File: src/rtl/bank_port_arbiter_pkg.sv
// Shared definitions for the feature-memory bank port arbiter.
// Build option: BANK_ARB_FIXED_PRIO_EN selects fixed-priority arbitration.
package bank_arb_pkg;

    typedef enum logic [1:0] {
        RUN     = 2'd0,
        DRAIN   = 2'd1,
        SPI_OWN = 2'd2
    } state_e;

    // Stages between a read grant and its rd_valid pulse
    localparam int unsigned TAG_DEPTH = 2;

    // Width of a requester index; never narrower than one bit
    function automatic int unsigned idx_width(input int unsigned n);
        return (n <= 1) ? 1 : $clog2(n);
    endfunction

endpackage

File: src/rtl/bank_port_arbiter_rr_arbiter.sv
// One-hot request arbiter with index output.
// Default: round-robin with its own pointer (constant 0 when N == 1).
// BANK_ARB_FIXED_PRIO_EN: fixed priority, index 0 highest, no pointer.
module rr_arbiter
    import bank_arb_pkg::*;
#(
    parameter int unsigned N = 2,
    localparam int unsigned IW = idx_width(N)
) (
    input  logic          clk,
    input  logic          rst_n,
    input  logic [N-1:0]  req_i,
    input  logic          enable_i,
    output logic [N-1:0]  gnt_o,
    output logic [IW-1:0] gnt_idx_o
);

    logic [IW-1:0] start;
    logic          found;

    // Pick the first requester at or after the search start, wrapping around
    always_comb begin
        gnt_o     = '0;
        gnt_idx_o = '0;
        found     = 1'b0;
        if (enable_i) begin
            for (int unsigned i = 0; i < N; i++) begin
                for (int unsigned j = 0; j < N; j++) begin
                    if (!found && req_i[j] && ((32'(start) + i) % N == j)) begin
                        found        = 1'b1;
                        gnt_o[j]     = 1'b1;
                        gnt_idx_o    = IW'(j);
                    end
                end
            end
        end
    end

`ifdef BANK_ARB_FIXED_PRIO_EN
    logic unused_clk_rst;
    assign unused_clk_rst = clk ^ rst_n;
    assign start = '0;
`else
    if (N > 1) begin : g_ptr
        logic [IW-1:0] ptr_q, ptr_d;

        // Advance past the winner; hold when nothing is granted
        always_comb begin
            ptr_d = ptr_q;
            if (|gnt_o) begin
                ptr_d = (gnt_idx_o == IW'(N - 1)) ? '0 : gnt_idx_o + 1'b1;
            end
        end

        // Pointer register
        always_ff @(posedge clk or negedge rst_n) begin
            if (!rst_n) ptr_q <= '0;
            else        ptr_q <= ptr_d;
        end

        assign start = ptr_q;
    end else begin : g_no_ptr
        logic unused_clk_rst;
        assign unused_clk_rst = clk ^ rst_n;
        assign start = '0;
    end
`endif

endmodule

File: src/rtl/bank_port_arbiter.sv
// Shares one dual-port feature bank between read requesters (port A) and
// write requesters (port B), with an SPI-loader ownership hand-off.
// Build option: BANK_ARB_FIXED_PRIO_EN (fixed priority in both arbiters).
module bank_port_arbiter
    import bank_arb_pkg::*;
#(
    parameter int unsigned ADDR_WIDTH = 13,
    parameter int unsigned DATA_WIDTH = 8,
    parameter int unsigned NUM_RD     = 3,
    parameter int unsigned NUM_WR     = 2
) (
    input  logic                         clk,
    input  logic                         rst_n,
    input  logic                         spi_req,
    output logic                         spi_ack,
    input  logic [NUM_RD-1:0]            rd_req,
    input  logic [NUM_RD*ADDR_WIDTH-1:0] rd_addr,
    output logic [NUM_RD-1:0]            rd_gnt,
    output logic [NUM_RD-1:0]            rd_valid,
    output logic [DATA_WIDTH-1:0]        rd_data,
    input  logic [NUM_WR-1:0]            wr_req,
    input  logic [NUM_WR*ADDR_WIDTH-1:0] wr_addr,
    input  logic [NUM_WR*DATA_WIDTH-1:0] wr_data,
    output logic [NUM_WR-1:0]            wr_gnt,
    output logic                         mem_csen,
    output logic                         mem_rdena,
    output logic [ADDR_WIDTH-1:0]        mem_addr_a,
    input  logic [DATA_WIDTH-1:0]        mem_data_a,
    output logic                         mem_wrenb,
    output logic [ADDR_WIDTH-1:0]        mem_addr_b,
    output logic [DATA_WIDTH-1:0]        mem_data_b
);

    localparam int unsigned RIW = idx_width(NUM_RD);
    localparam int unsigned WIW = idx_width(NUM_WR);

    typedef struct packed {
        logic           vld;
        logic [RIW-1:0] idx;
    } tag_t;

    state_e                  state_q, state_d;
    tag_t                    tag_q [TAG_DEPTH];
    tag_t                    tag_d;
    logic                    grant_en;
    logic                    pipe_empty;
    logic [RIW-1:0]          rd_idx;
    logic [WIW-1:0]          wr_idx;
    logic [ADDR_WIDTH-1:0]   rd_addr_sel, wr_addr_sel;
    logic [DATA_WIDTH-1:0]   wr_data_sel;
    logic                    rdena_q, wrenb_q;
    logic [ADDR_WIDTH-1:0]   addr_a_q, addr_b_q;
    logic [DATA_WIDTH-1:0]   data_b_q;

    // Grants are also held off while reset is asserted so every output reads 0
    assign grant_en = rst_n && (state_q == RUN) && !spi_req;

    rr_arbiter #(.N(NUM_RD)) u_rd_arb (
        .clk       (clk),
        .rst_n     (rst_n),
        .req_i     (rd_req),
        .enable_i  (grant_en),
        .gnt_o     (rd_gnt),
        .gnt_idx_o (rd_idx)
    );

    rr_arbiter #(.N(NUM_WR)) u_wr_arb (
        .clk       (clk),
        .rst_n     (rst_n),
        .req_i     (wr_req),
        .enable_i  (grant_en),
        .gnt_o     (wr_gnt),
        .gnt_idx_o (wr_idx)
    );

    // Route the winning requester's address/data; zero when nobody wins
    always_comb begin
        rd_addr_sel = '0;
        wr_addr_sel = '0;
        wr_data_sel = '0;
        for (int unsigned i = 0; i < NUM_RD; i++) begin
            if (|rd_gnt && rd_idx == RIW'(i)) rd_addr_sel = rd_addr[i*ADDR_WIDTH +: ADDR_WIDTH];
        end
        for (int unsigned i = 0; i < NUM_WR; i++) begin
            if (|wr_gnt && wr_idx == WIW'(i)) begin
                wr_addr_sel = wr_addr[i*ADDR_WIDTH +: ADDR_WIDTH];
                wr_data_sel = wr_data[i*DATA_WIDTH +: DATA_WIDTH];
            end
        end
    end

    // Bank command registers: one cycle after the grant
    always_ff @(posedge clk or negedge rst_n) begin
        if (!rst_n) begin
            rdena_q  <= 1'b0;
            addr_a_q <= '0;
            wrenb_q  <= 1'b0;
            addr_b_q <= '0;
            data_b_q <= '0;
        end else begin
            rdena_q  <= |rd_gnt;
            addr_a_q <= rd_addr_sel;
            wrenb_q  <= |wr_gnt;
            addr_b_q <= wr_addr_sel;
            data_b_q <= wr_data_sel;
        end
    end

    assign tag_d = '{vld: |rd_gnt, idx: rd_idx};

    // Read tag pipeline: follows each read to the cycle its data returns
    always_ff @(posedge clk or negedge rst_n) begin
        if (!rst_n) begin
            for (int unsigned i = 0; i < TAG_DEPTH; i++) tag_q[i] <= '0;
        end else begin
            tag_q[0] <= tag_d;
            for (int unsigned i = 1; i < TAG_DEPTH; i++) tag_q[i] <= tag_q[i-1];
        end
    end

    // Valid pulse and data for the read whose tag reached the last stage
    always_comb begin
        pipe_empty = 1'b1;
        for (int unsigned i = 0; i < TAG_DEPTH; i++) begin
            if (tag_q[i].vld) pipe_empty = 1'b0;
        end
        rd_valid = '0;
        for (int unsigned i = 0; i < NUM_RD; i++) begin
            rd_valid[i] = tag_q[TAG_DEPTH-1].vld && (tag_q[TAG_DEPTH-1].idx == RIW'(i));
        end
        rd_data = tag_q[TAG_DEPTH-1].vld ? mem_data_a : '0;
    end

    // Ownership state register
    always_ff @(posedge clk or negedge rst_n) begin
        if (!rst_n) state_q <= RUN;
        else        state_q <= state_d;
    end

    // Ownership transitions: drain outstanding reads before handing the bank over
    always_comb begin
        state_d = state_q;
        unique case (state_q)
            RUN:     if (spi_req) state_d = DRAIN;
            DRAIN:   if (pipe_empty) state_d = spi_req ? SPI_OWN : RUN;
            SPI_OWN: if (!spi_req) state_d = RUN;
            default: state_d = RUN;
        endcase
    end

    assign spi_ack    = (state_q == SPI_OWN) && spi_req;
    assign mem_rdena  = rdena_q;
    assign mem_addr_a = addr_a_q;
    assign mem_wrenb  = wrenb_q;
    assign mem_addr_b = addr_b_q;
    assign mem_data_b = data_b_q;
    assign mem_csen   = rdena_q | wrenb_q;

endmodule
File: config.mk
export PLATFORM = ihp-sg13g2
export DESIGN_NAME = bank_port_arbiter
export DESIGN_NICKNAME = d
export VERILOG_FILES = /design/src/rtl/bank_port_arbiter_pkg.sv /design/src/rtl/bank_port_arbiter_rr_arbiter.sv /design/src/rtl/bank_port_arbiter.sv
export SDC_FILE = /design/constraint.sdc
export NUM_CORES = 1
export LEC_CHECK = 0
export BUFFER_PORTS_ARGS = -buffer_cell sg13g2_buf_2
export CORE_ASPECT_RATIO = 0.5
export CORE_MARGIN = 22
export CORE_UTILIZATION = 40
export CTS_CLUSTER_DIAMETER = 30
export CTS_CLUSTER_SIZE = 6
export DETAILED_ROUTE_END_ITERATION = 8
export PLACE_DENSITY = 0.84
export SKIP_LAST_GASP = 1
export SYNTH_ARGS = -nofsm -noshare
export SYNTH_HDL_FRONTEND = slang
export SYNTH_HIERARCHICAL = 1
export SYNTH_SLANG_ARGS = --single-unit
File: constraint.sdc
create_clock -name clk -period 1.47 [get_ports clk]
set_input_delay 0.0735 -clock clk [delete_from_list [all_inputs] [get_ports clk]]
set_output_delay 0.0735 -clock clk [all_outputs]
set_load 0.02 [all_outputs]
==> metrics.csv, run 1 <==
stage,metric,value,unit
synth,synth_top_cell_area_share,51.3,%
timing,fin_skew,0.00220,ns
drt,drtIter0Drc,71,
worst_setup_path,worstSetupEndpointType,flip-flop,
drt,drc,0,
timing,report.final.slew_viol_count,0,
worst_setup_path,slowest_delay,0.20,ns
final_layout,nNetsFinal,519,
floorplanning,dieHeight,118,µm
power,power.total,3610,µW
worst_setup_path,slowest_stage,dfrbpq_1,
global_routing,track_usage,6.57,%
final_layout,diodes,0,
worst_setup_path,required,1.51,ns
clock_network,htreeDepth,3,
power,power_leakage,0.324,µW
clock_network,clk_pin_slew,0.03,ns
global_routing,grt_overflow,0,
global_routing,antenna_found_initial,0,
power,ir_drop,13.4,mV
clock_network,clock_latency,0.17,ns
placement,gp_congestion,0.539,
floorplanning,io_pins,151,
clock_network,cts_sinks,46,
floorplanning,core,10600,µm²
synth,synth_top_cell_by_area,dfrbpq_1,
drt,vias,2232,
final_layout,area_delta_synth_final,37.7,%
worst_setup_path,r2r-start,state_q[1],
placement,hpwl,9650,µm
drt,drtAntennaViolNets,0,
synth,synth-seq-cells,46,
worst_setup_path,reg2reg_slack,0.10,ns
placement,place_ws,0.00311,ns
floorplanning,dieArea,22700,µm²
worst_setup_path,cp_max_fo,8,
clock_network,root_buffer,buf_8,
worst_hold_path,worstHoldPathType,in -> reg,
synth,synth_fp_nets,339,
clock_network,cts_max_path_buffers,2,
timing,worst_slew_pin_slew,0.313,ns
timing,rsz0062_at_grt,true,
global_routing,grt_max_degree,9,
global_routing,grt_pass1_wl,16400,µm
drt,drt_wl_total,11300,µm
synth,synth_seq_area_share,51.3,%
floorplanning,start_util,41.3,%
timing,fin_crit,1.37,ns
timing,drv_fanout,0,
final_layout,final_common_cell,buf_2,
power,power.density,597,nW/µm²
floorplanning,chipWidth,192,µm
clock_network,cts_tree,built,
timing,max_slew_margin,87.5,%
placement,port_buffers,150,
worst_hold_path,whs_path_depth,3,
floorplanning,num_tap_cells,0,
placement,dp_cells,408,
floorplanning,num_rows,19,
worst_hold_path,worstHoldStart,wr_data[8],
final_layout,final_core_util,56.9,%
worst_setup_path,r2r_end,mem_addr_a[9],
final_layout,final_cell_mix,"154 x buf_2, 46 x dfrbpq_1, 31 x a21oi_1, 28 x nand2_1, 28 x nand2b_1",
synth,yosys_warnings,5,
worst_setup_path,arrival,1.40,ns
timing,max_freq,732,MHz
global_routing,grt_pass1_vias,2247,
worst_setup_path,cp_cell_sequence,nor4_2 -> buf_1 -> nand2_1 -> a221oi_1 -> buf_8 -> buf_4 -> mux2_1 -> nand2b_2 -> a21oi_2,
clock_network,cts_buffers,9,
synth,synth.area.top_cells,"dfrbpq_1 51%, a21oi_1 6.6%, nand2b_1 5.8%",
synth,syn_area,4390,µm²
final_layout,fillers,602,
final_layout,drive_gt1_share,46.4,%
timing,setup_viol,0,
synth,syn_area_per_cell,18.1,µm²
status,status,"finished, final reports clean",
worst_setup_path,crit_type,reg -> reg,
timing,layout_setup_ws,0.105,ns
worst_hold_path,hold_end,mem_data_b[0],
final_layout,fin_cells,422,
drt,avgRoutedWirePerCell,26.7,µm
worst_setup_path,reg2reg_depth,9,
timing,hold_ws,0.0775,ns
synth,syn-instance-count,242,
timing,hold_viol,0,
drt,dr.pass1.iters,4,
drt,via_per_inst,5.29,
worst_setup_path,critPathLaunchType,flip-flop,
timing,post-route-period-util,92.9,%
clock_network,cts_hold_buf,0,
synth,synth_cell_type_count,28,
job,drv_cap,0,
[layout make-up]
cell class / instances / area (µm²) / area share [%]
clock buffer: 9 / 212 / 3.51
sequential: 46 / 2250 / 37.3
inverter: 9 / 49.0 / 0.811
clock inverter: 2 / 10.9 / 0.180
timing repair buffer: 187 / 1720 / 28.4
multi-input combinational: 169 / 1800 / 29.8
[Yosys cell counts (all sizes together)]
| cell | number |
|---|---|
| dfrbpq | 46 |
| a21oi | 40 |
| nand2b | 35 |
| nand2 | 29 |
| buf | 18 |
| mux2 | 14 |
| nand3b | 13 |
| and2 | 9 |
| inv | 9 |
| nor2b | 7 |
| nor2 | 6 |
| o21ai | 4 |
| nor3 | 3 |
| a22oi | 2 |
| and3 | 2 |
| nor4 | 2 |
| a21o | 1 |
| a221oi | 1 |
| or2 | 1 |
[critical path, delay by kind of cell (launching register included)]
kind / cells / cell delay, ns
simple gates: 3 / 0.27
buf+inv: 3 / 0.37
compound gates: 2 / 0.21
flops: 1 / 0.20
mux: 1 / 0.19
[cells by family after synthesis]
| kind of cell | Yosys count | synth area share [%] |
|---|---|---|
| simple gates | 107 | 23.1 |
| compound gates | 48 | 11.2 |
| flops | 46 | 51.3 |
| buf+inv | 27 | 8.27 |
| mux | 14 | 6.08 |
[registers in the layout, summed over array words and instances, names as in the netlist]
signal                count
mem_addr_a               13
u_wr_arb/g_ptr.ptr_q      1
u_rd_arb/g_ptr.ptr_q      2
tag_q                     6
state_q                   2
mem_wrenb                 1
mem_addr_b               13
mem_data_b                8
[worst max path at each step]
stage / startpoint / cells past startpoint / slack [ns] / endpoint
after global routing: state_q[1] / 10 / -0.0008 / mem_data_b[2]
after CTS: state_q[0] / 8 / 0.04 / wr_gnt[1]
after floorplan: state_q[0] / 8 / 0.08 / mem_addr_a[10]
after detailed placement: state_q[0] / 10 / 0.003 / mem_addr_b[8]
after global placement: state_q[0] / 8 / 0.16 / mem_addr_a[9]
final: state_q[1] / 9 / 0.10 / mem_addr_a[9]
[power by group]
group | switching, µW | internal [µW]
clock network | 289 | 453
registers | 81.0 | 1960
logic | 429 | 397
total | 799 | 2810
[stage by stage]
| stage | instance area (µm²) | setup TNS, ns |
|---|---|---|
| 3_3_place_gp | 5780 | 0 |
| 4_1_cts | 6010 | 0 |
| 3_5_place_dp | 5780 | 0 |
| 2_1_floorplan | 4410 | 0 |
| 5_1_grt | 6040 | -0.000812 |
| 6_report | 6040 | 0 |
[what timing repair did]
| action | 4_1_cts | 5_1_grt |
|---|---|---|
| pin swaps | 0 | 1 |
| endpoints found under the hold margin | 0 | 0 |
| setup buffers | 0 | 3 |
| gates resized for setup | 1 | 3 |
| setup endpoints to repair | 5 | 23 |
[layer usage]
layer   GRT usage, %  wire length, µm  vias to the layer above
Metal1             -                -                     1196
Metal2          19.1             7200                     1006
Metal3          8.42             3900                       30
Metal4             0              149                        0
Metal5             0                0                        -
(Power assumes the default switching activity.)
==> run 2: changes to the inputs <==
--- a/config.mk
+++ b/config.mk
@@ -6,13 +6,16 @@
 export NUM_CORES = 1
 export LEC_CHECK = 0
 export BUFFER_PORTS_ARGS = -buffer_cell sg13g2_buf_2
+export CAP_MARGIN = 40
+export CELL_PAD_IN_SITES_DETAIL_PLACEMENT = 0
+export CELL_PAD_IN_SITES_GLOBAL_PLACEMENT = 1
 export CORE_ASPECT_RATIO = 0.5
 export CORE_MARGIN = 22
-export CORE_UTILIZATION = 40
+export CORE_UTILIZATION = 35
 export CTS_CLUSTER_DIAMETER = 30
 export CTS_CLUSTER_SIZE = 6
 export DETAILED_ROUTE_END_ITERATION = 8
-export PLACE_DENSITY = 0.84
+export PLACE_DENSITY = 0.91
 export SKIP_LAST_GASP = 1
 export SYNTH_ARGS = -nofsm -noshare
 export SYNTH_HDL_FRONTEND = slang
==> constraint.sdc (replaced) <==
create_clock -name clk -period 1.3 [get_ports clk]
set_input_delay 0.065 -clock clk [delete_from_list [all_inputs] [get_ports clk]]
set_output_delay 0.065 -clock clk [all_outputs]
set_load 0.02 [all_outputs]
==> metrics.csv, run 2 (synthesized netlist as in run 1, its figures left out) <==
stage,metric,value,unit,change
status,status,"finished, final reports clean",,
timing,setup_viol,0,,unchanged
drt,via_per_inst,5.15,,-2.6%
power,power.density,676,nW/µm²,+13%
worst_setup_path,critPathLaunchType,flip-flop,,
final_layout,fillers,701,,+16%
drt,avgRoutedWirePerCell,27.1,µm,+1.6%
timing,drv_fanout,0,,unchanged
power,power_leakage,0.397,µW,+22%
floorplanning,num_rows,20,,+1
global_routing,grt_max_degree,9,,unchanged
clock_network,cts_hold_buf,0,,unchanged
floorplanning,dieArea,24900,µm²,+9.9%
placement,place_area,5700,µm²,-1.3%
power,ir_drop,5.45,mV,-59%
final_layout,final_core_util,52.2,%,-4.7 points
clock_network,cts_max_path_buffers,2,,unchanged
power,power.total,4210,µW,+17%
clock_network,clock_latency,0.17,ns,about the same
worst_setup_path,cp_cell_sequence,nor4_2 -> nand2_1 -> a221oi_1 -> buf_4 -> buf_1 -> mux2_2 -> nand2b_1 -> a21oi_2,,
final_layout,area_delta_synth_final,41.9,%,
job,drv_cap,0,,unchanged
floorplanning,dieHeight,123,µm,+4.3%
worst_setup_path,crit_type,reg -> reg,,
timing,fin_skew,0.00253,ns,+0.000335 ns
placement,port_buffers,150,,unchanged
clock_network,cts_tree,built,,
timing,report.final.slew_viol_count,0,,unchanged
placement,gp_congestion,0.563,,+4.5%
clock_network,root_buffer,buf_8,,
global_routing,grt_overflow,0,,unchanged
timing,worst_slew_pin_slew,0.244,ns,-0.0694 ns
drt,wl_metal4,120,µm,-19%
timing,layout_setup_ws,0.0425,ns,-0.0621 ns
timing,hold_ws,0.0683,ns,-0.00922 ns
floorplanning,chipWidth,202,µm,+5.3%
worst_setup_path,required,1.35,ns,-0.16 ns
global_routing,track_usage,6.02,%,-0.55 points
final_layout,regArea,2260,µm²,+0.16%
timing,rsz0062_at_grt,true,,
clock_network,cts_sinks,46,,unchanged
clock_network,clk_pin_slew,0.03,ns,about the same
final_layout,final_cell_mix,"159 x buf_2, 44 x dfrbpq_1, 33 x buf_1, 28 x nand2_1, 28 x nand2b_1",,
floorplanning,num_tap_cells,0,,unchanged
drt,drtAntennaViolNets,0,,unchanged
global_routing,antenna_found_initial,0,,unchanged
worst_setup_path,slowest_delay,0.20,ns,about the same
timing,post-route-period-util,96.7,%,+3.8 points
worst_setup_path,slowest_stage,dfrbpq_2,,
drt,metal2_length,7470,µm,+3.7%
final_layout,nNetsFinal,528,,+1.7%
global_routing,grt_pass1_vias,2329,,+3.6%
final_layout,stdcell_area,6230,µm²,+3.1%
drt,drtIter0Drc,73,,+2.8%
worst_hold_path,whs_path_depth,3,,unchanged
clock_network,cts_buffers,9,,unchanged
worst_setup_path,cp_max_fo,8,,unchanged
floorplanning,start_util,36.8,%,-4.6 points
final_layout,diodes,0,,unchanged
timing,fin_crit,1.26,ns,-0.108 ns
floorplanning,io_pins,151,,unchanged
global_routing,grt_pass1_wl,17000,µm,+3.5%
worst_setup_path,reg2reg_depth,8,,-1
final_layout,drive_gt1_share,48.2,%,+1.7 points
timing,hold_viol,0,,unchanged
timing,max_freq,795,MHz,+8.6%
drt,drt_wl_total,11800,µm,+5.0%
floorplanning,core,11900,µm²,+12%
placement,hpwl,9770,µm,+1.2%
drt,drc,0,,unchanged
worst_setup_path,arrival,1.31,ns,-0.09 ns
worst_hold_path,worstHoldPathType,in -> reg,,
drt,dr.pass1.iters,4,,unchanged
clock_network,htreeDepth,3,,unchanged
placement,place_ws,-0.0325,ns,-0.0357 ns
final_layout,multi_input_area,1820,µm²,+1.2%
final_layout,final_common_cell,buf_2,,
drt,metal3_wirelength,4230,µm,+8.3%
timing,max_slew_margin,90.3,%,+2.8 points
worst_setup_path,worstSetupEndpointType,flip-flop,,
drt,vias,2245,,+0.58%
-- run 2: metrics by stage --
step                setup TNS, ns  cells
finish                          0    436
global route               -0.240    436
CTS                             0    426
detailed placement         -0.119    405
global placement                0    405
floorplan                  -0.699    242
-- run 2: critical path, delay by kind of cell (launching register included) --
family,cells,cell delay [ns]
compound gates,2,0.19
buf+inv,2,0.25
flops,1,0.20
mux,1,0.17
simple gates,3,0.33
-- run 2: what timing repair did --
action | in CTS | in global routing
pin swaps | 0 | 3
gates resized for setup | 1 | 24
cloned | 0 | 0
setup endpoints to repair | 14 | 36
setup buffers | 5 | 10
-- run 2: cell type report --
type	instances	share of cell area, %
timing repair buffer	196	29.5
inverter	9	0.787
multi-input combinational	169	29.3
clock buffer	14	3.99
sequential	46	36.2
clock inverter	2	0.175
-- run 2: power breakdown --
part / total, µW / internal [µW] / switching, µW
sequential: 2300 / 2220 / 86.1
clock: 914 / 557 / 357
combinational: 989 / 485 / 503
-- run 2: worst paths after layout --
| check | startpoint | slack (ns) | end |
|---|---|---|---|
| worst max-delay path | state_q[0] | 0.04 | mem_addr_a[1] |
| worst min-delay path | wr_addr[14] | 0.07 | mem_addr_b[1] |
| worst max register to register | state_q[0] | 0.04 | mem_addr_a[1] |
| worst min register to register | tag_q[3] | 0.19 | tag_q[0] |
| max in group asynchronous | rst_n | 0.64 | mem_addr_b[10] |
| min in group asynchronous | rst_n | 0.09 | state_q[0] |
-- run 2: routing by layer --
layer	vias to the layer above	global-route usage [%]	part of all wire (%)
Metal5	-	0	0
Metal4	0	0	1.0
Metal3	20	8.13	36
Metal2	1006	17.0	63
Metal1	1219	-	-
==> run 3: changes to the inputs <==
--- a/config.mk
+++ b/config.mk
@@ -16,6 +16,7 @@
 export CTS_CLUSTER_SIZE = 6
 export DETAILED_ROUTE_END_ITERATION = 8
 export PLACE_DENSITY = 0.91
+export SETUP_SLACK_MARGIN = 0.05
 export SKIP_LAST_GASP = 1
 export SYNTH_ARGS = -nofsm -noshare
 export SYNTH_HDL_FRONTEND = slang
==> metrics.csv, run 3 (synthesized netlist as in run 1, its figures left out) <==
stage,metric,value,unit,change
status,status,"finished, final reports clean",,
clock_network,cts_max_path_buffers,2,,unchanged
floorplanning,num_rows,20,,unchanged
clock_network,cts_buffers,9,,unchanged
clock_network,htreeDepth,3,,unchanged
final_layout,area_delta_synth_final,42.1,%,
timing,layout_setup_ws,0.0588,ns,+0.0162 ns
drt,drc,0,,unchanged
power,clkPwrFrac,21.7,%,about the same
timing,max_slew_margin,90.3,%,about the same
worst_setup_path,arrival,1.18,ns,-0.13 ns
final_layout,diodes,0,,unchanged
global_routing,grt_max_degree,9,,unchanged
worst_hold_path,worstHoldStart,wr_addr[14],,
power,power.switching,955,µW,+0.83%
worst_setup_path,critPathLaunchType,flip-flop,,
power,power.density,678,nW/µm²,+0.26%
drt,metal2_length,7560,µm,+1.3%
power,pwr-share-seq,54.4,%,-0.4 points
drt,wl_metal4,92,µm,-23%
timing,drv_fanout,0,,unchanged
drt,avgRoutedWirePerCell,27.2,µm,+0.45%
placement,place_ws,-0.0325,ns,unchanged
timing,post-route-period-util,95.5,%,-1.2 points
final_layout,nNetsFinal,527,,-0.19%
worst_setup_path,r2r-start,state_q[1],,
final_layout,fillers,690,,-1.6%
clock_network,clock_latency,0.17,ns,about the same
power,power_leakage,0.398,µW,+0.27%
worst_setup_path,required,1.24,ns,-0.11 ns
floorplanning,start_util,36.8,%,unchanged
placement,port_buffers,150,,unchanged
clock_network,root_buffer,buf_8,,
drt,dr.pass1.iters,4,,unchanged
global_routing,track_usage,6.08,%,+0.062 points
timing,max_freq,806,MHz,+1.3%
worst_setup_path,critPathLaunch,state_q[1],,
timing,hold_viol,0,,unchanged
floorplanning,dieArea,24900,µm²,unchanged
timing,rsz0062_at_grt,true,,
floorplanning,io_pins,151,,unchanged
drt,vias,2223,,-0.98%
drt,drt_wl_total,11800,µm,+0.22%
global_routing,antenna_found_initial,0,,unchanged
clock_network,clk_pin_slew,0.03,ns,about the same
worst_setup_path,reg2reg_slack,0.07,ns,+0.03 ns
drt,drtIter0Drc,52,,-29%
final_layout,final_cell_mix,"160 x buf_2, 44 x dfrbpq_1, 30 x buf_1, 28 x nand2b_1, 28 x a21oi_1",,
job,drv_cap,0,,unchanged
timing,setup_viol,0,,unchanged
timing,worst_slew_pin_slew,0.243,ns,-0.000270 ns
placement,gp_congestion,0.563,,unchanged
power,swShare,22.6,%,+0.094 points
global_routing,grt_pass1_vias,2346,,+0.73%
final_layout,drive_gt1_share,49.4,%,+1.3 points
clock_network,cts_hold_buf,0,,unchanged
worst_setup_path,crit_type,reg -> out,,
clock_network,cts_sinks,46,,unchanged
power,combinationalPowerShare,23.9,%,+0.4 points
drt,via_per_inst,5.11,,-0.75%
floorplanning,num_tap_cells,0,,unchanged
drt,metal3_wirelength,4180,µm,-1.0%
floorplanning,dieHeight,123,µm,unchanged
power,power.total,4230,µW,+0.40%
power,ir_drop,5.45,mV,about the same
worst_setup_path,cp_max_fo,8,,unchanged
global_routing,grt_overflow,0,,unchanged
timing,fin_skew,0.00195,ns,-0.000585 ns
worst_hold_path,worstHoldPathType,in -> reg,,
timing,report.final.slew_viol_count,0,,unchanged
final_layout,final_common_cell,buf_2,,
timing,fin_crit,1.24,ns,-0.0162 ns
clock_network,cts_tree,built,,
placement,hpwl,9770,µm,unchanged
worst_setup_path,worstSetupEndpointType,primary output,,
global_routing,grt_pass1_wl,17200,µm,+1.2%
power,p_int,3270,µW,+0.28%
floorplanning,core,11900,µm²,unchanged
floorplanning,chipWidth,202,µm,unchanged
drt,drtAntennaViolNets,0,,unchanged
run 3: what timing repair did:
| item | in CTS | in global routing |
|---|---|---|
| setup buffers | 8 | 6 |
| gates resized for setup | 10 | 21 |
| endpoints found under the setup margin | 28 | 34 |
| pin swaps | 3 | 5 |
run 3: power groups by stage:
| stage | registers, µW | clock network, µW | logic [µW] |
|---|---|---|---|
| after floorplan | 2380 | 0 | 513 |
| after global placement | 2320 | 0 | 900 |
| after detailed placement | 2320 | 0 | 902 |
| after CTS | 2300 | 940 | 941 |
| after global routing | 2320 | 992 | 1100 |
| final | 2300 | 916 | 1010 |
run 3: cell type report:
class	count	area [µm²]	area share, %
timing repair buffer	195	1840	29.5
multi-input combinational	169	1830	29.3
sequential	46	2260	36.2
inverter	9	50.8	0.815
clock inverter	2	10.9	0.175
clock buffer	14	249	3.99
run 3: worst max-delay path: stages, from the launching register on:
cell	delay (ns)
dfrbpq_2	0.19
nor4_2	0.16
buf_2	0.17
nand2_2	0.07
a21oi_2	0.09
buf_2	0.12
buf_4	0.12
buf_8	0.08
run 3: worst paths after layout:
check	cells past startpoint	endpoint
setup / recovery	7	wr_gnt[1]
hold / removal	3	mem_addr_b[1]
setup reg to reg	8	mem_addr_a[12]
hold reg to reg	0	tag_q[0]
max in group asynchronous	3	mem_addr_b[10]
min in group asynchronous	1	state_q[0]
run 3: metal layers:
metal   vias up  part of all wire (%)  global-route usage (%)
Metal3       18                    35                    8.13
Metal2      990                    64                    17.3
Metal4        0                  0.78                       0
Metal1     1215                     -                       -
Metal5        -                     0                       0
run 3: stage by stage:
| stage | util (%) | hold WS, ns | cell area, µm² | std cells | setup TNS (ns) |
|---|---|---|---|---|---|
| 2_1_floorplan | - | 0.154 | 4410 | 242 | -0.699 |
| 3_3_place_gp | 47.8 | 0.184 | 5700 | 405 | 0 |
| 3_5_place_dp | 47.8 | 0.186 | 5700 | 405 | -0.119 |
| 4_1_cts | 50.7 | 0.0579 | 6060 | 429 | 0 |
| 5_1_grt | 52.2 | 0.0604 | 6240 | 435 | -0.0781 |
| 6_report | 52.2 | 0.0686 | 6240 | 435 | 0 |
